## config.mk

```make
export PLATFORM = ihp-sg13g2
export DESIGN_NAME = pipe_hazard_ctrl_flat
export DESIGN_NICKNAME = d
export VERILOG_FILES = /design/src/rtl/pipe_hazard_ctrl_if.sv /design/src/rtl/pipe_hazard_ctrl.sv /design/src/flat_wrapper.sv
export SDC_FILE = /design/constraint.sdc
export NUM_CORES = 1
export LEC_CHECK = 0
export ABC_AREA = 1
export BUFFER_PORTS_ARGS = -buffer_cell sg13g2_buf_2
export CAP_MARGIN = 20
export CORE_MARGIN = 22
export CORE_UTILIZATION = 45
export CTS_CLUSTER_SIZE = 4
export DETAILED_ROUTE_END_ITERATION = 6
export PLACE_DENSITY = 0.7
export SLEW_MARGIN = 5
export SYNTH_ARGS = -nofsm -noshare
export SYNTH_HDL_FRONTEND = slang
export SYNTH_SLANG_ARGS = --single-unit
export TNS_END_PERCENT = 1
```

## constraint.sdc

```tcl
create_clock -name clk -period 2.61 [get_ports clk]
set_input_delay 0.783 -clock clk [delete_from_list [all_inputs] [get_ports clk]]
set_output_delay 0.783 -clock clk [all_outputs]
set_load 0.01 [all_outputs]
```

## src/rtl/pipe_hazard_ctrl_if.sv

```systemverilog
`timescale 1ns/1ps
`default_nettype none
// ============================================================================
// Module   : pipe_hazard_ctrl_if
// Brief    : Pipeline-side view of the hazard controller (hazard sources in,
//            stall/flush/forward strobes and status out).
// Revision : 1.0
// ============================================================================
interface pipe_hazard_ctrl_if #(
  parameter int REG_ADDR_WIDTH = 5,
  parameter int CNT_WIDTH      = 32
);
  logic [REG_ADDR_WIDTH-1:0] id_rs1_i;
  logic [REG_ADDR_WIDTH-1:0] id_rs2_i;
  logic                      id_use_rs1_i;
  logic                      id_use_rs2_i;
  logic [REG_ADDR_WIDTH-1:0] ex_rs1_i;
  logic [REG_ADDR_WIDTH-1:0] ex_rs2_i;
  logic [REG_ADDR_WIDTH-1:0] ex_rd_i;
  logic                      ex_memread_i;
  logic                      ex_regwrite_i;
  logic [REG_ADDR_WIDTH-1:0] mem_rd_i;
  logic [REG_ADDR_WIDTH-1:0] wb_rd_i;
  logic                      mem_regwrite_i;
  logic                      wb_regwrite_i;
  logic                      ex_redirect_i;
  logic                      dmem_req_i;
  logic                      dmem_ready_i;
  logic                      pc_stall_o;
  logic                      if_id_stall_o;
  logic                      id_ex_stall_o;
  logic                      ex_mem_stall_o;
  logic                      mem_wb_stall_o;
  logic                      if_id_flush_o;
  logic                      id_ex_flush_o;
  logic [1:0]                fwd_a_sel_o;
  logic [1:0]                fwd_b_sel_o;
  logic                      mem_timeout_o;
  logic [CNT_WIDTH-1:0]      stall_cnt_o;
  logic [CNT_WIDTH-1:0]      flush_cnt_o;

  modport master (
    output id_rs1_i, id_rs2_i, id_use_rs1_i, id_use_rs2_i,
           ex_rs1_i, ex_rs2_i, ex_rd_i, ex_memread_i, ex_regwrite_i,
           mem_rd_i, wb_rd_i, mem_regwrite_i, wb_regwrite_i,
           ex_redirect_i, dmem_req_i, dmem_ready_i,
    input  pc_stall_o, if_id_stall_o, id_ex_stall_o, ex_mem_stall_o,
           mem_wb_stall_o, if_id_flush_o, id_ex_flush_o,
           fwd_a_sel_o, fwd_b_sel_o, mem_timeout_o, stall_cnt_o, flush_cnt_o
  );

  modport slave (
    input  id_rs1_i, id_rs2_i, id_use_rs1_i, id_use_rs2_i,
           ex_rs1_i, ex_rs2_i, ex_rd_i, ex_memread_i, ex_regwrite_i,
           mem_rd_i, wb_rd_i, mem_regwrite_i, wb_regwrite_i,
           ex_redirect_i, dmem_req_i, dmem_ready_i,
    output pc_stall_o, if_id_stall_o, id_ex_stall_o, ex_mem_stall_o,
           mem_wb_stall_o, if_id_flush_o, id_ex_flush_o,
           fwd_a_sel_o, fwd_b_sel_o, mem_timeout_o, stall_cnt_o, flush_cnt_o
  );
endinterface
`default_nettype wire

```

## src/rtl/pipe_hazard_ctrl.sv

```systemverilog
`timescale 1ns/1ps
`default_nettype none
// ============================================================================
// Module   : pipe_hazard_ctrl
// Brief    : Five-stage pipeline hazard controller: stall/flush strobes, EX
//            operand forwarding, memory-wait freeze, timeout and counters.
// Revision : 1.0
// ============================================================================
module pipe_hazard_ctrl #(
  parameter int REG_ADDR_WIDTH = 5,
  parameter bit FWD_EN         = 1'b1,
  parameter int TIMEOUT_CYCLES = 64,
  parameter int CNT_WIDTH      = 32
) (
  input  logic                clk,
  input  logic                rst,
  pipe_hazard_ctrl_if.slave   bus
);

  localparam int                     c_wait_w    = $clog2(TIMEOUT_CYCLES + 1);
  localparam logic [c_wait_w-1:0]    c_wait_last = c_wait_w'(TIMEOUT_CYCLES - 1);
  localparam logic [c_wait_w-1:0]    c_wait_max  = c_wait_w'(TIMEOUT_CYCLES);

  typedef enum logic [0:0] {
    ST_RUN      = 1'b0,
    ST_MEM_WAIT = 1'b1
  } state_t;

  state_t                r_state;
  logic [c_wait_w-1:0]   r_wait_cnt;
  logic                  r_timeout;
  logic [CNT_WIDTH-1:0]  r_stall_cnt;
  logic [CNT_WIDTH-1:0]  r_flush_cnt;

  logic       w_freeze, w_ex_wr, w_mem_wr, w_wb_wr, w_rs1_used, w_rs2_used;
  logic       w_load_use, w_raw, w_redirect_taken;
  logic       w_pc_stall, w_if_id_stall, w_back_stall, w_if_id_flush, w_id_ex_flush;
  logic [1:0] w_fwd_a, w_fwd_b;

  // x0 is never a real producer or consumer, so zero indices are masked here.
  assign w_freeze   = bus.dmem_req_i & ~bus.dmem_ready_i;
  assign w_ex_wr    = bus.ex_regwrite_i  & (bus.ex_rd_i  != '0);
  assign w_mem_wr   = bus.mem_regwrite_i & (bus.mem_rd_i != '0);
  assign w_wb_wr    = bus.wb_regwrite_i  & (bus.wb_rd_i  != '0);
  assign w_rs1_used = bus.id_use_rs1_i & (bus.id_rs1_i != '0);
  assign w_rs2_used = bus.id_use_rs2_i & (bus.id_rs2_i != '0);

  assign w_load_use = bus.ex_memread_i & w_ex_wr &
                      ((w_rs1_used & (bus.id_rs1_i == bus.ex_rd_i)) |
                       (w_rs2_used & (bus.id_rs2_i == bus.ex_rd_i)));

  function automatic logic [1:0] fwd_sel(
    input logic [REG_ADDR_WIDTH-1:0] src,
    input logic [REG_ADDR_WIDTH-1:0] mem_rd,
    input logic                      mem_wr,
    input logic [REG_ADDR_WIDTH-1:0] wb_rd,
    input logic                      wb_wr
  );
    logic [1:0] sel;
    sel = 2'b00;
    if (src != '0) begin
      if (mem_wr && (mem_rd == src))     sel = 2'b10;
      else if (wb_wr && (wb_rd == src))  sel = 2'b01;
    end
    return sel;
  endfunction

  generate
    if (FWD_EN) begin : g_fwd
      assign w_raw   = 1'b0;
      assign w_fwd_a = fwd_sel(bus.ex_rs1_i, bus.mem_rd_i, bus.mem_regwrite_i,
                               bus.wb_rd_i, bus.wb_regwrite_i);
      assign w_fwd_b = fwd_sel(bus.ex_rs2_i, bus.mem_rd_i, bus.mem_regwrite_i,
                               bus.wb_rd_i, bus.wb_regwrite_i);
    end else begin : g_no_fwd
      // Without bypassing, any in-flight writer of a used source blocks ID.
      assign w_raw = (w_rs1_used & ((w_ex_wr  & (bus.id_rs1_i == bus.ex_rd_i))  |
                                    (w_mem_wr & (bus.id_rs1_i == bus.mem_rd_i)) |
                                    (w_wb_wr  & (bus.id_rs1_i == bus.wb_rd_i)))) |
                     (w_rs2_used & ((w_ex_wr  & (bus.id_rs2_i == bus.ex_rd_i))  |
                                    (w_mem_wr & (bus.id_rs2_i == bus.mem_rd_i)) |
                                    (w_wb_wr  & (bus.id_rs2_i == bus.wb_rd_i))));
      assign w_fwd_a = 2'b00;
      assign w_fwd_b = 2'b00;
    end
  endgenerate

  always_comb begin
    w_pc_stall       = 1'b0;
    w_if_id_stall    = 1'b0;
    w_back_stall     = 1'b0;
    w_if_id_flush    = 1'b0;
    w_id_ex_flush    = 1'b0;
    w_redirect_taken = 1'b0;
    if (rst) begin
      w_if_id_flush = 1'b1;
      w_id_ex_flush = 1'b1;
    end else if (w_freeze) begin
      w_pc_stall    = 1'b1;
      w_if_id_stall = 1'b1;
      w_back_stall  = 1'b1;
    end else if (bus.ex_redirect_i) begin
      w_if_id_flush    = 1'b1;
      w_id_ex_flush    = 1'b1;
      w_redirect_taken = 1'b1;
    end else if (w_load_use || w_raw) begin
      w_pc_stall    = 1'b1;
      w_if_id_stall = 1'b1;
      w_id_ex_flush = 1'b1;
    end
  end

  assign bus.pc_stall_o     = w_pc_stall;
  assign bus.if_id_stall_o  = w_if_id_stall;
  assign bus.id_ex_stall_o  = w_back_stall;
  assign bus.ex_mem_stall_o = w_back_stall;
  assign bus.mem_wb_stall_o = w_back_stall;
  assign bus.if_id_flush_o  = w_if_id_flush;
  assign bus.id_ex_flush_o  = w_id_ex_flush;
  assign bus.fwd_a_sel_o    = rst ? 2'b00 : w_fwd_a;
  assign bus.fwd_b_sel_o    = rst ? 2'b00 : w_fwd_b;
  assign bus.mem_timeout_o  = r_timeout;
  assign bus.stall_cnt_o    = r_stall_cnt;
  assign bus.flush_cnt_o    = r_flush_cnt;

  always_ff @(posedge clk) begin
    if (rst) begin
      r_state     <= ST_RUN;
      r_wait_cnt  <= '0;
      r_timeout   <= 1'b0;
      r_stall_cnt <= '0;
      r_flush_cnt <= '0;
    end else begin
      case (r_state)
        ST_RUN:      if (w_freeze) r_state <= ST_MEM_WAIT;
        ST_MEM_WAIT: if (bus.dmem_ready_i || !bus.dmem_req_i) r_state <= ST_RUN;
        default:     r_state <= ST_RUN;
      endcase
      // Wait count parks at TIMEOUT_CYCLES; the flag is sticky and the freeze persists.
      if (w_freeze) begin
        if (r_wait_cnt != c_wait_max) r_wait_cnt <= r_wait_cnt + 1'b1;
        if (r_wait_cnt == c_wait_last) r_timeout <= 1'b1;
      end else begin
        r_wait_cnt <= '0;
      end
      if (w_pc_stall && (r_stall_cnt != '1))       r_stall_cnt <= r_stall_cnt + 1'b1;
      if (w_redirect_taken && (r_flush_cnt != '1)) r_flush_cnt <= r_flush_cnt + 1'b1;
    end
  end

endmodule
`default_nettype wire

```

## src/flat_wrapper.sv

```systemverilog
// flat-port wrapper written by rule: the top's interface ports become plain ports
module pipe_hazard_ctrl_flat 
#(
  parameter int REG_ADDR_WIDTH = 5,
  parameter bit FWD_EN         = 1'b1,
  parameter int TIMEOUT_CYCLES = 64,
  parameter int CNT_WIDTH      = 32
)
  (clk, rst, bus_id_rs1_i, bus_id_rs2_i, bus_id_use_rs1_i, bus_id_use_rs2_i, bus_ex_rs1_i, bus_ex_rs2_i, bus_ex_rd_i, bus_ex_memread_i, bus_ex_regwrite_i, bus_mem_rd_i, bus_wb_rd_i, bus_mem_regwrite_i, bus_wb_regwrite_i, bus_ex_redirect_i, bus_dmem_req_i, bus_dmem_ready_i, bus_pc_stall_o, bus_if_id_stall_o, bus_id_ex_stall_o, bus_ex_mem_stall_o, bus_mem_wb_stall_o, bus_if_id_flush_o, bus_id_ex_flush_o, bus_fwd_a_sel_o, bus_fwd_b_sel_o, bus_mem_timeout_o, bus_stall_cnt_o, bus_flush_cnt_o);
  pipe_hazard_ctrl_if #(.REG_ADDR_WIDTH(REG_ADDR_WIDTH), .CNT_WIDTH(CNT_WIDTH)) bus_i ();
  input  logic clk;
  input  logic rst;
  input wire logic [$bits(bus_i.id_rs1_i)-1:0] bus_id_rs1_i;
  input wire logic [$bits(bus_i.id_rs2_i)-1:0] bus_id_rs2_i;
  input wire logic [$bits(bus_i.id_use_rs1_i)-1:0] bus_id_use_rs1_i;
  input wire logic [$bits(bus_i.id_use_rs2_i)-1:0] bus_id_use_rs2_i;
  input wire logic [$bits(bus_i.ex_rs1_i)-1:0] bus_ex_rs1_i;
  input wire logic [$bits(bus_i.ex_rs2_i)-1:0] bus_ex_rs2_i;
  input wire logic [$bits(bus_i.ex_rd_i)-1:0] bus_ex_rd_i;
  input wire logic [$bits(bus_i.ex_memread_i)-1:0] bus_ex_memread_i;
  input wire logic [$bits(bus_i.ex_regwrite_i)-1:0] bus_ex_regwrite_i;
  input wire logic [$bits(bus_i.mem_rd_i)-1:0] bus_mem_rd_i;
  input wire logic [$bits(bus_i.wb_rd_i)-1:0] bus_wb_rd_i;
  input wire logic [$bits(bus_i.mem_regwrite_i)-1:0] bus_mem_regwrite_i;
  input wire logic [$bits(bus_i.wb_regwrite_i)-1:0] bus_wb_regwrite_i;
  input wire logic [$bits(bus_i.ex_redirect_i)-1:0] bus_ex_redirect_i;
  input wire logic [$bits(bus_i.dmem_req_i)-1:0] bus_dmem_req_i;
  input wire logic [$bits(bus_i.dmem_ready_i)-1:0] bus_dmem_ready_i;
  output wire logic [$bits(bus_i.pc_stall_o)-1:0] bus_pc_stall_o;
  output wire logic [$bits(bus_i.if_id_stall_o)-1:0] bus_if_id_stall_o;
  output wire logic [$bits(bus_i.id_ex_stall_o)-1:0] bus_id_ex_stall_o;
  output wire logic [$bits(bus_i.ex_mem_stall_o)-1:0] bus_ex_mem_stall_o;
  output wire logic [$bits(bus_i.mem_wb_stall_o)-1:0] bus_mem_wb_stall_o;
  output wire logic [$bits(bus_i.if_id_flush_o)-1:0] bus_if_id_flush_o;
  output wire logic [$bits(bus_i.id_ex_flush_o)-1:0] bus_id_ex_flush_o;
  output wire logic [$bits(bus_i.fwd_a_sel_o)-1:0] bus_fwd_a_sel_o;
  output wire logic [$bits(bus_i.fwd_b_sel_o)-1:0] bus_fwd_b_sel_o;
  output wire logic [$bits(bus_i.mem_timeout_o)-1:0] bus_mem_timeout_o;
  output wire logic [$bits(bus_i.stall_cnt_o)-1:0] bus_stall_cnt_o;
  output wire logic [$bits(bus_i.flush_cnt_o)-1:0] bus_flush_cnt_o;
  assign bus_i.id_rs1_i = bus_id_rs1_i;
  assign bus_i.id_rs2_i = bus_id_rs2_i;
  assign bus_i.id_use_rs1_i = bus_id_use_rs1_i;
  assign bus_i.id_use_rs2_i = bus_id_use_rs2_i;
  assign bus_i.ex_rs1_i = bus_ex_rs1_i;
  assign bus_i.ex_rs2_i = bus_ex_rs2_i;
  assign bus_i.ex_rd_i = bus_ex_rd_i;
  assign bus_i.ex_memread_i = bus_ex_memread_i;
  assign bus_i.ex_regwrite_i = bus_ex_regwrite_i;
  assign bus_i.mem_rd_i = bus_mem_rd_i;
  assign bus_i.wb_rd_i = bus_wb_rd_i;
  assign bus_i.mem_regwrite_i = bus_mem_regwrite_i;
  assign bus_i.wb_regwrite_i = bus_wb_regwrite_i;
  assign bus_i.ex_redirect_i = bus_ex_redirect_i;
  assign bus_i.dmem_req_i = bus_dmem_req_i;
  assign bus_i.dmem_ready_i = bus_dmem_ready_i;
  assign bus_pc_stall_o = bus_i.pc_stall_o;
  assign bus_if_id_stall_o = bus_i.if_id_stall_o;
  assign bus_id_ex_stall_o = bus_i.id_ex_stall_o;
  assign bus_ex_mem_stall_o = bus_i.ex_mem_stall_o;
  assign bus_mem_wb_stall_o = bus_i.mem_wb_stall_o;
  assign bus_if_id_flush_o = bus_i.if_id_flush_o;
  assign bus_id_ex_flush_o = bus_i.id_ex_flush_o;
  assign bus_fwd_a_sel_o = bus_i.fwd_a_sel_o;
  assign bus_fwd_b_sel_o = bus_i.fwd_b_sel_o;
  assign bus_mem_timeout_o = bus_i.mem_timeout_o;
  assign bus_stall_cnt_o = bus_i.stall_cnt_o;
  assign bus_flush_cnt_o = bus_i.flush_cnt_o;
  pipe_hazard_ctrl #(.REG_ADDR_WIDTH(REG_ADDR_WIDTH), .FWD_EN(FWD_EN), .TIMEOUT_CYCLES(TIMEOUT_CYCLES), .CNT_WIDTH(CNT_WIDTH)) u_core (.clk(clk), .rst(rst), .bus(bus_i));
endmodule
```

* After elaboration in Yosys (flattened, before gate mapping)
Cells that the tools add are included.
** Storage, ports and cells
- Output and inout port bits :: 76
- Register bits after elaboration :: 72
** Cells by class
- Multiplexer cells :: 21
- Add/sub/neg operators :: 3
- Bitwise operators :: 11
- Reduce and logical (&&, ||, !) cells :: 13
- Equality and inequality tests :: 10
** Operator list (number)
- $add 32x1->32 const B :: 2
- $ne 32x32->1 const B :: 2
- $eq 5x5->1 :: 6
- $reduce_bool 5->1 :: 5
- $mux 1 :: 15
- $mux 2 :: 6
- $and 1x1->1 :: 8
- $add 7x1->7 const B :: 1
- $eq 7x6->1 const B :: 1
- $ne 7x7->1 const B :: 1
- $logic_and 1x1->1 :: 6
- $not 1->1 :: 2
- $reduce_and 2->1 :: 1
- $reduce_or 2->1 :: 1
- $or 1x1->1 :: 1

* Longest topological paths before layout
Gate-level depths: netlist (run 1).
- Word-level depth :: 10
- Mapped depth :: 18
- Gate-level depth less buffers :: 18

* Worst setup path before layout (run 1)
No wires, ideal clock.
- Kind :: input to output
- From :: input port bus_ex_rd_i[2]
- To :: output port bus_pc_stall_o
- Data required time :: 1.827 ns
- Arrival time :: 1.790 ns
- Setup slack :: 0.037 ns
- Cell stages on the path :: 9
- Buffers on the path :: 3
- Cells stage by stage :: xor2_1 -> nor4_1 -> nand3_1 -> nand2_1 -> nand3_1 -> a21oi_1 -> buf_1 -> buf_1 -> buf_1
** On the way
- Cells in the longest elaborated chain, start to end :: 8
- Elaborated cells between the ends (all ways) :: 13
- Classes of those cells :: eq/ne: 2; mux: 4; bitwise: 6; reduce/logical: 1
** Ends and longest elaborated chain
- from (decl) :: line flat_wrapper.sv:19 : input wire logic [$bits(bus_i.ex_rd_i)-1:0] bus_ex_rd_i;
- $eq 5x5->1 (tied with other cells) :: line pipe_hazard_ctrl.sv:49 : ((w_rs1_used & (bus.id_rs1_i == bus.ex_rd_i)) |
- $and 1x1->1 (on tied branches) :: line pipe_hazard_ctrl.sv:49, pipe_hazard_ctrl.sv:42, pipe_hazard_ctrl.sv:50
- $or 1x1->1 / $and 1x1->1 (equally long branches) :: line pipe_hazard_ctrl.sv:49, pipe_hazard_ctrl.sv:48
- $and 1x1->1 * :: line pipe_hazard_ctrl.sv:48 : assign w_load_use = bus.ex_memread_i & w_ex_wr &
- $mux 1 * (4 in a row)
- to (decl) :: line flat_wrapper.sv:29 : output wire logic [$bits(bus_i.pc_stall_o)-1:0] bus_pc_stall_o;
Mark *: on every way between the ends. The rest lies on a longest branch, timed or not.

* Worst setup path in the final report (run 1)
- From :: input port bus_ex_rd_i[0]
- To :: output port bus_pc_stall_o
** On the way
- Cells in the longest elaborated chain, start to end :: 8
- Elaborated cells between the ends (all ways) :: 13
- Classes of those cells :: eq/ne: 2; mux: 4; bitwise: 6; reduce/logical: 1
** Ends and longest elaborated chain
- $eq 5x5->1 (tied with other cells) :: line pipe_hazard_ctrl.sv:49
- $and 1x1->1 (on tied branches) :: line pipe_hazard_ctrl.sv:49, pipe_hazard_ctrl.sv:42, pipe_hazard_ctrl.sv:50
- $or 1x1->1 / $and 1x1->1 (equally long branches) :: line pipe_hazard_ctrl.sv:49, pipe_hazard_ctrl.sv:48
- $and 1x1->1 * :: line pipe_hazard_ctrl.sv:48
- $mux 1 * :: line pipe_hazard_ctrl.sv:106 : end else if (w_load_use || w_raw) begin
- $mux 1 * :: line pipe_hazard_ctrl.sv:102 : end else if (bus.ex_redirect_i) begin
- $mux 1 * :: line pipe_hazard_ctrl.sv:98 : end else if (w_freeze) begin
- $mux 1 * :: line pipe_hazard_ctrl.sv:95 : if (rst) begin
Marks and branches as above.

==> results.ini, run 1 <==
[run_status]
status=finished, violations left
violations=max-fanout violations

[sta]
tns_ns=0
worst_slew_pin_slew_ns=0.263
relSlewSlack_pct=89.5
setup_viol=0
fmax_ghz=0.402
hold_violations=0
rsz0062_at_grt=false
period_minus_slack_ns=2.49
finalCritPeriodShare_pct=95.3
slew_viol_final=0
clock_skew_ns=0.00406
drv_fanout=1

[pwr]
p_total_w=0.00241
worst_ir_drop_vdd_mv=5.11
power_density_nw_per_um2=246
p_leak_nw=477

[setup_path]
cp.depth=9
reg2reg_slack_ns=0.34
r2r_cells=15
critPathMaxFanout=5
max_stage_delay_ns=0.16
cp_cell_sequence=buf_2 > xor2_1 > nor4_1 > nand3_1 > nand2_1 > nand3_1 > a21oi_1 > buf_8 > buf_2
crit_end=bus_pc_stall_o
timing.rr.start=u_core.bus.stall_cnt_o[0]$_SDFFE_PP0P_
crit_required_ns=1.83
criticalPathCategory=input pin to output pin
worst-path-buf-inv=3
critPathLaunchType=input pin
crit_start=bus_ex_rd_i[0]
arrival_ns=1.70
crit_slowest_cell=nor4_1
critPathTopFamily=simple AND/OR/NAND/NOR gates
regToRegEndpoint=u_core.bus.stall_cnt_o[15]$_SDFFE_PP0P_
crit_path_end_kind=output pin

[clock_tree]
cts_buffer_depth=2
cts_made_buffers=17
cts_sinks=72
htree_levels=4
insertion_delay_ns=0.33
clk_pin_slew_worst_paths_ns=0.03
cts_tree=done
root_buffer=buf_4

[floorplanning]
fp.coreArea_um2=16800
die_h_um=175
die-area_um2=30700
initial_core_util_pct=46.0
rows=34
tap_cells=0
die_w_um=175
pin_count=122

[logic_synthesis]
synth_commonest_cells=nand2_1 (87), inv_1 (82), nor2_1 (76)
ys_ff_latch=72
synth.cell_area_um2=7740
ys_seq_area_share_pct=45.5
syn_inst=566
synth_top_cell_by_area=dfrbpq_1
synth_cell_type_count=28
yosys_warnings=1
yosysMostFrequentCell=nand2_1
synth_area_leaders=dfrbpq_1 (46%), nand2_1 (8.2%), nor2_1 (7.1%)
synth_top_cell_area_share_pct=45.5
avgSynthCellArea_um2=13.7
synth_ff_type=dfrbpq_1

[cells_and_area]
multi_input_area_um2=3550
nets=829
fin_util_pct=58.2
layout-area-overhead-vs-synth_pct=26.5
drive_gt1_share_pct=19.1
regArea_um2=3530
antenna_cells=0
fillers=980

[global_routing]
grt_pass1_wl_um=26500
grt_pass1_vias=4121
grt_usage_pct=7.56
grt_max_degree=17
grt-ovfl-total=0
antenna_found_initial=0

[worst_hold_path]
hold_path.class=register to register
holdCritStartpoint=u_core.r_wait_cnt[0]$_SDFFE_PP0P_

[detailed_routing]
vias_per_cell=5.13
drt_iter0_drc=192
vias=4050
drt_pass1_iterations=4
drt-metal2-wl_um=9080
drc=0
metal4_length_um=532
ant_nets=0
wl_metal3_um=7030
wl_per_cell_um=21.1
routed_wl_um=16600

[placed_design]
dp_hpwl_um=13800
gp_congestion=0.566
port_buffers=121

[flow_run]
drv_cap=0

-- metal layers --
layer / vias up / GRT usage, % / part of all wire, %
Metal1: 2237 / - / -
Metal2: 1717 / 19.8 / 55
Metal3: 96 / 11.4 / 42
Metal4: 0 / 0 / 3.2
Metal5: - / 0 / 0
-- placed cells by master, fill, tap and decap left out, drive strengths merged --
cell	synthesis	final
dfrbpq	72	72
nand2b	4	4
nand3	36	36
o21ai	9	9
xor2	12	12
nand3b	3	3
nand2	89	89
nor2	76	76
and3	3	3
inv	83	91
buf	19	163
nor3	47	47
nor2b	29	29
xnor2	17	17
a21oi	32	32
a221oi	1	1
nor4	10	10
and2	4	4
and4	2	2
tiehi	1	72
nand4	17	17
-- sequential cells by signal, indices dropped and copies added, names as in the netlist --
name	count
u_core.bus.stall_cnt_o	32
u_core.r_wait_cnt	7
u_core.bus.mem_timeout_o	1
u_core.bus.flush_cnt_o	32
-- stage by stage --
step	hold WS, ns	worst slack, ns	std cells	instance area, um^2
global placement	0.258	0.0992	763	9340
global route	0.289	0.0199	789	9790
CTS	0.271	0.105	788	9780
floorplan	0.245	0.0365	637	8260
finish	0.269	0.123	789	9790
detailed placement	0.260	0.0230	763	9340
-- power breakdown --
part | switching [W] | internal [W]
logic | 0.0000757 | 0.0000537
clock network | 0.000309 | 0.000470
registers | 0.00000442 | 0.00150
-- logic make-up (layout without fill, tap and decap cells) --
logic type             Yosys count  count (layout)  synth area share, %
AO/OA/AOI/OAI                   42              42                 4.99
other                            1              72               0.0937
XOR/XNOR                        29              29                 5.44
flip-flops                      72              72                 45.5
buffers and inverters          102             254                 8.55
AND/OR/NAND/NOR                320             320                 35.4
-- worst min path at each step --
stage                                                    to  cells past startpoint
after CTS                 u_core.r_wait_cnt[0]$_SDFFE_PP0P_                      1
after detailed placement  u_core.r_wait_cnt[0]$_SDFFE_PP0P_                      1
after floorplan           u_core.r_wait_cnt[0]$_SDFFE_PP0P_                      1
after global routing      u_core.r_wait_cnt[0]$_SDFFE_PP0P_                      1
after global placement    u_core.r_wait_cnt[0]$_SDFFE_PP0P_                      1
final                     u_core.r_wait_cnt[0]$_SDFFE_PP0P_                      1
-- what timing repair did --
action | in CTS | in global routing
setup buffers | 0 | 1
gates resized for setup | 0 | 0
setup endpoints to repair | 0 | 10
hold buffers | 0 | 0
-- final cells by class --
| type | count | area share [%] |
|---|---|---|
| sequential | 72 | 36.0 |
| multi-input combinational | 391 | 36.2 |
| clock inverter | 8 | 0.445 |
| timing repair buffer | 146 | 13.3 |
| clock buffer | 17 | 4.00 |
| inverter | 83 | 4.67 |
| tie | 72 | 5.34 |
(Power assumes the default switching activity.)
==> run 2, diff against run 1 <==
==> constraint.sdc (replaced) <==
create_clock -name clk -period 2.5 [get_ports clk]
set_input_delay 0.75 -clock clk [delete_from_list [all_inputs] [get_ports clk]]
set_output_delay 0.75 -clock clk [all_outputs]
set_load 0.01 [all_outputs]
==> run 2 against run 1 <==
The run still ends with max-fanout violations unresolved. Via count grew 0.67%. Power grew 4.7%. Critical path depth is the same. Clock power grew 5.1%. Largest power group unchanged. Wire length grew 1.4%. Hold slack gained 0.0015 ns. Critical path type unchanged. Design area grew 0.30%. Clock skew grew 0.0027 ns. Flip-flop and latch count is the same.
==> results.ini, run 2 (same netlist as run 1, synthesis figures left out) <==
[run_status]
status=finished, violations left  ; unchanged
violations=max-fanout violations  ; unchanged

[global_routing]
grt_use_metal4_pct=0  ; unchanged
top_usage_layer=Metal2  ; unchanged
grt-ovfl-total=0  ; unchanged
gr-usage-metal2_pct=20.5  ; was 19.8%
grt_max_degree=17  ; unchanged
grt_pass1_wl_um=26900  ; was 26500 um
grt_usage_pct=7.67  ; was 7.56%
metal3_usage_pct=11.3  ; was 11.4%
antenna_found_initial=0  ; unchanged
grt_pass1_vias=4189  ; was 4121

[setup_path]
arrival_ns=1.67  ; was 1.70 ns
worst-path-buf-inv=3  ; unchanged
max_stage_delay_ns=0.15  ; was 0.16 ns
crit_required_ns=1.75  ; was 1.83 ns
critPathMaxFanout=3  ; was 5
cp_common_cell=buf_2
criticalPathCategory=input pin to output pin  ; unchanged
critPathLaunchType=input pin  ; unchanged
crit_path_end_kind=output pin  ; unchanged
reg2reg_slack_ns=0.29  ; was 0.34 ns
critPathTopFamily=simple AND/OR/NAND/NOR gates  ; unchanged
cp_cell_sequence=buf_2 > xor2_1 > nor4_2 > nand3_1 > nand2_1 > nand3_1 > a21oi_1 > buf_2 > buf_2  ; was buf_2 > xor2_1 > nor4_1 > nand3_1 > nand2_1 > nand3_1 > a21oi_1 > buf_8 > buf_2
crit_slowest_cell=nor4_2  ; was nor4_1

[placed_design]
place_inst=763  ; unchanged
port_buffers=121  ; unchanged
dp_hpwl_um=14100  ; was 13800 um
place_area_um2=9330  ; was 9340 um^2
gp_congestion=0.562  ; was 0.566
pre_cts_slack_ns=0.0469  ; was 0.0230 ns

[floorplanning]
pin_count=122  ; unchanged
rows=34  ; unchanged
fp.coreArea_um2=16800  ; unchanged
initial_core_util_pct=46.0  ; unchanged
tap_cells=0  ; unchanged
die-area_um2=30700  ; unchanged
die_w_um=175  ; unchanged
die_h_um=175  ; unchanged

[detailed_routing]
drt-metal2-wl_um=9560  ; was 9080 um
drt_pass1_iterations=4  ; unchanged
vias_per_cell=5.14  ; was 5.13
drc=0  ; unchanged
drt_iter0_drc=260  ; was 192
vias=4077  ; was 4050
wl_per_cell_um=21.3  ; was 21.1 um
metal4_length_um=360  ; was 532 um
wl_metal3_um=6960  ; was 7030 um
ant_nets=0  ; unchanged
routed_wl_um=16900  ; was 16600 um

[sta]
relSlewSlack_pct=89.4  ; was 89.5%
worst_slew_pin_slew_ns=0.266  ; was 0.263 ns
finalCritPeriodShare_pct=96.6
period_minus_slack_ns=2.42
layout_setup_ws_ns=0.0848  ; was 0.123 ns
hold_violations=0  ; unchanged
setup_viol=0  ; unchanged
drv_fanout=1  ; unchanged
fmax_ghz=0.414
clock_skew_ns=0.00671  ; was 0.00406 ns
rsz0062_at_grt=true  ; was false
slew_viol_final=0  ; unchanged
tns_ns=0  ; unchanged

[pwr]
p_leak_nw=470  ; was 477 nW
worst_ir_drop_vdd_mv=3.38  ; was 5.11 mV
power_density_nw_per_um2=257  ; was 246 nW/um^2

[worst_hold_path]
hold_path.class=register to register  ; unchanged

[clock_tree]
cts_buffer_depth=2  ; unchanged
cts_made_buffers=17  ; unchanged
insertion_delay_ns=0.33  ; about the same
htree_levels=4  ; unchanged
root_buffer=buf_4  ; unchanged
clk_pin_slew_worst_paths_ns=0.03  ; about the same
cts_sinks=72  ; unchanged
cts_tree=done  ; unchanged

[cells_and_area]
layout-area-overhead-vs-synth_pct=26.9  ; was 26.5%
layout_commonest_cell=buf_2  ; unchanged
nets=833  ; was 829
final_cells=793  ; was 789
drive_gt1_share_pct=19.4  ; was 19.1%
fillers=992  ; was 980
fin_area_um2=9820  ; was 9790 um^2
mostFrequentLayoutCells=buf_2 (125), inv_1 (90), nand2_1 (87)  ; was buf_2 (122), inv_1 (90), nand2_1 (87)
fin_util_pct=58.3  ; was 58.2%
antenna_cells=0  ; unchanged

[flow_run]
drv_cap=0  ; unchanged

## run 2: changes by cell type in the layout (fill, tap and decap cells not counted), sizes merged
cell and delta:
buf +4
## run 2: path summary, 6_finish.rpt
kind / startpoint / to / cells after the start
max: bus_ex_rd_i[0] / bus_if_id_stall_o / 9
min: u_core.r_wait_cnt[0]$_SDFFE_PP0P_ / u_core.r_wait_cnt[0]$_SDFFE_PP0P_ / 1
max reg2reg: u_core.bus.stall_cnt_o[1]$_SDFFE_PP0P_ / u_core.bus.stall_cnt_o[1]$_SDFFE_PP0P_ / 15
min reg2reg: u_core.r_wait_cnt[0]$_SDFFE_PP0P_ / u_core.r_wait_cnt[0]$_SDFFE_PP0P_ / 1
## run 2: layout make-up
class / instances / area, um^2 / share of cell area [%]
Clock inverter: 8 / 43.5 / 0.443
Multi-Input combinational cell: 391 / 3570 / 36.3
Inverter: 83 / 457 / 4.65
Clock buffer: 17 / 392 / 3.99
Sequential cell: 72 / 3530 / 35.9
Tie cell: 72 / 523 / 5.32
Timing Repair Buffer: 150 / 1320 / 13.4
## run 2: worst reg2reg max path, stage delays in order (launching register included)
cell,delay (ns)
dfrbpq_1,0.21
nand2_1,0.09
nor3_1,0.13
nand4_1,0.13
buf_2,0.11
nor3_2,0.10
nand4_1,0.16
nor3_1,0.13
nand4_1,0.15
nor3_1,0.15
nand4_1,0.19
buf_1,0.16
buf_1,0.16
nand2_1,0.07
nand2_1,0.06
a21oi_1,0.07
## run 2: timing repair
item | 4_1_cts | 5_1_grt
hold buffers | 0 | 0
setup buffers | 0 | 5
resized for setup | 0 | 2
endpoints found under the setup margin | 0 | 25
## run 2: per-layer routing
metal	up-vias	share of wire [%]
Metal1	2244	-
Metal2	1743	57
Metal3	90	41
Metal4	0	2.1
Metal5	-	0
## run 2: where the power goes
part | switching, W | internal (W) | total [W]
clock network | 0.000328 | 0.000491 | 0.000820
registers | 0.00000444 | 0.00157 | 0.00157
logic | 0.0000813 | 0.0000560 | 0.000137
total | 0.000414 | 0.00211 | 0.00253
## run 2: per-stage QoR
step / total power (W) / hold WS, ns
2_1_floorplan: 0.00166 / 0.245
5_1_grt: 0.00262 / 0.292
4_1_cts: 0.00255 / 0.271
3_5_place_dp: 0.00172 / 0.262
3_3_place_gp: 0.00172 / 0.267
6_report: 0.00253 / 0.270
==> run 3, diff against run 2 <==
--- a/config.mk
+++ b/config.mk
@@ -12,7 +12,7 @@
 export CORE_UTILIZATION = 45
 export CTS_CLUSTER_SIZE = 4
 export DETAILED_ROUTE_END_ITERATION = 6
-export PLACE_DENSITY = 0.7
+export PLACE_DENSITY = 0.69
 export SLEW_MARGIN = 5
 export SYNTH_ARGS = -nofsm -noshare
 export SYNTH_HDL_FRONTEND = slang
==> run 3 against run 2 <==
First-iteration DRC count is 15% lower. Sequential power hardly changed. Critical path depth is 1 lower. Clock power hardly changed. Largest cell class unchanged. Register-to-register slack worse by 0.06 ns. The run still ends with max-fanout violations unresolved. Flip-flop and latch count stayed put. Critical path type unchanged. Critical endpoint is now bus_id_ex_flush_o. Die area stayed put. Sequential share of layout area hardly changed. Hold slack better by 0.0032 ns.
==> results.ini, run 3 (same netlist as run 1, synthesis figures left out) <==
[run_status]
status=finished, violations left  ; unchanged
violations=max-fanout violations  ; unchanged

[pwr]
pwr-share-clk_pct=32.4  ; about the same
p_leak_nw=472  ; was 470 nW
switching_power_w=0.000410  ; was 0.000414 W
power_frac_seq_pct=62.2  ; was 62.1%
power_density_nw_per_um2=257  ; about the same
p_total_w=0.00252  ; was 0.00253 W
swShare_pct=16.2  ; was 16.4%
power.internal_w=0.00211  ; about the same
worst_ir_drop_vdd_mv=5.99  ; was 3.38 mV
pwr-share-comb_pct=5.3  ; was 5.4%

[clock_tree]
cts_made_buffers=17  ; unchanged
insertion_delay_ns=0.33  ; about the same
root_buffer=buf_4  ; unchanged
cts_sinks=72  ; unchanged
htree_levels=4  ; unchanged
clk_pin_slew_worst_paths_ns=0.03  ; about the same
cts_tree=done  ; unchanged
cts_buffer_depth=2  ; unchanged

[sta]
worst_slew_pin_slew_ns=0.251  ; was 0.266 ns
fmax_ghz=0.414  ; about the same
timing.hold.ws_ns=0.274  ; was 0.270 ns
setup_viol=0  ; unchanged
finalCritPeriodShare_pct=96.6  ; about the same
relSlewSlack_pct=90.0  ; was 89.4%
hold_violations=0  ; unchanged
period_minus_slack_ns=2.42  ; about the same
clock_skew_ns=0.00639  ; was 0.00671 ns
slew_viol_final=0  ; unchanged
drv_fanout=1  ; unchanged

[cells_and_area]
nets=832  ; was 833
final_cells=792  ; was 793
antenna_cells=0  ; unchanged
mostFrequentLayoutCells=buf_2 (126), inv_1 (90), nand2_1 (87)  ; was buf_2 (125), inv_1 (90), nand2_1 (87)
drive_gt1_share_pct=19.8  ; was 19.4%
layout_commonest_cell=buf_2  ; unchanged
layout-area-overhead-vs-synth_pct=26.9  ; about the same
fillers=987  ; was 992
fin_area_um2=9830  ; was 9820 um^2

[floorplanning]
die-area_um2=30700  ; unchanged
die_w_um=175  ; unchanged
die_h_um=175  ; unchanged
pin_count=122  ; unchanged
rows=34  ; unchanged
fp.coreArea_um2=16800  ; unchanged
tap_cells=0  ; unchanged
initial_core_util_pct=46.0  ; unchanged

[setup_path]
timing.rr.start=u_core.bus.stall_cnt_o[1]$_SDFFE_PP0P_  ; unchanged
criticalPathCategory=input pin to output pin  ; unchanged
critPathLaunchType=input pin  ; unchanged
crit_start=bus_ex_rd_i[2]  ; was bus_ex_rd_i[0]
arrival_ns=1.67  ; about the same
r2r_cells=14  ; was 15
reg2reg_slack_ns=0.23  ; was 0.29 ns
crit_end=bus_id_ex_flush_o  ; was bus_if_id_stall_o
critPathMaxFanout=2  ; was 3
regToRegEndpoint=u_core.bus.stall_cnt_o[11]$_SDFFE_PP0P_  ; was u_core.bus.stall_cnt_o[1]$_SDFFE_PP0P_
crit_required_ns=1.75  ; about the same
crit_path_end_kind=output pin  ; unchanged

[global_routing]
grt_pass1_wl_um=26300  ; was 26900 um
grt-ovfl-total=0  ; unchanged
grt_usage_pct=7.50  ; was 7.67%
grt_pass1_vias=4185  ; was 4189
grt_max_degree=17  ; unchanged
antenna_found_initial=0  ; unchanged

[placed_design]
gp_congestion=0.578  ; was 0.562
dp_hpwl_um=13700  ; was 14100 um
place_area_um2=9360  ; was 9330 um^2
place_inst=765  ; was 763
port_buffers=121  ; unchanged

[detailed_routing]
ant_nets=0  ; unchanged
drt_iter0_drc=220  ; was 260
drt_pass1_iterations=4  ; unchanged
vias_per_cell=5.20  ; was 5.14
vias=4119  ; was 4077
wl_per_cell_um=20.9  ; was 21.3 um
drc=0  ; unchanged
routed_wl_um=16500  ; was 16900 um

[worst_hold_path]
hold_path.class=register to register  ; unchanged

[flow_run]
drv_cap=0  ; unchanged

## run 3: cell count changes in the layout (fill, tap and decap cells not counted), sizes merged
cell	delta
buf	-1
## run 3: layout make-up
cell class	instances	area [um^2]	share of cell area [%]
sequential	72	3530	35.9
clock inverter	8	43.5	0.443
inverter	83	457	4.65
tie	72	523	5.32
timing repair buffer	149	1330	13.6
clock buffer	17	392	3.99
multi-input combinational	391	3550	36.2
## run 3: critical path, cell delays in order
cell	delay, ns
buf_2	0.07
xor2_1	0.11
nor4_1	0.16
nand3_1	0.10
nand2_1	0.05
nand3_1	0.13
o21ai_1	0.17
buf_2	0.13
## run 3: worst min-delay path by stage
stage,cells past startpoint,slack (ns),to,startpoint
after global placement,1,0.26,u_core.r_wait_cnt[0]$_SDFFE_PP0P_,u_core.r_wait_cnt[0]$_SDFFE_PP0P_
after detailed placement,1,0.26,u_core.r_wait_cnt[0]$_SDFFE_PP0P_,u_core.r_wait_cnt[0]$_SDFFE_PP0P_
after global routing,1,0.30,u_core.r_wait_cnt[0]$_SDFFE_PP0P_,u_core.r_wait_cnt[0]$_SDFFE_PP0P_
after floorplan,1,0.24,u_core.r_wait_cnt[0]$_SDFFE_PP0P_,u_core.r_wait_cnt[0]$_SDFFE_PP0P_
after CTS,1,0.27,u_core.r_wait_cnt[0]$_SDFFE_PP0P_,u_core.r_wait_cnt[0]$_SDFFE_PP0P_
final,1,0.27,u_core.r_wait_cnt[0]$_SDFFE_PP0P_,u_core.r_wait_cnt[0]$_SDFFE_PP0P_
## run 3: repair_timing
action,CTS,global route
setup buffers,0,2
setup endpoints to repair,0,32
resized for setup,0,1
hold buffers,0,0
## run 3: power by group through the flow
| stage | Clock [W] | Sequential, W | Combinational (W) |
|---|---|---|---|
| 6_report | 0.000818 | 0.00157 | 0.000135 |
| 5_1_grt | 0.000890 | 0.00157 | 0.000152 |
| 4_1_cts | 0.000842 | 0.00157 | 0.000134 |
| 3_5_place_dp | 0 | 0.00159 | 0.000134 |
| 3_3_place_gp | 0 | 0.00159 | 0.000130 |
| 2_1_floorplan | 0 | 0.00159 | 0.0000763 |
## run 3: metrics by stage
stage / setup slack (ns) / setup TNS [ns] / util (%)
2_1_floorplan: 0.0526 / 0 / -
3_3_place_gp: 0.0813 / 0 / 55.6
3_5_place_dp: 0.0643 / 0 / 55.6
4_1_cts: 0.0599 / 0 / 58.2
5_1_grt: -0.000369 / -0.000369 / 58.3
6_report: 0.0844 / 0 / 58.3
## run 3: layer usage
layer   GRT usage, %  up-vias  wire [um]
Metal5             0        -          0
Metal3          11.6       66       7170
Metal2          19.3     1803       8860
Metal1             -     2250          -
Metal4        0.0741        0        517
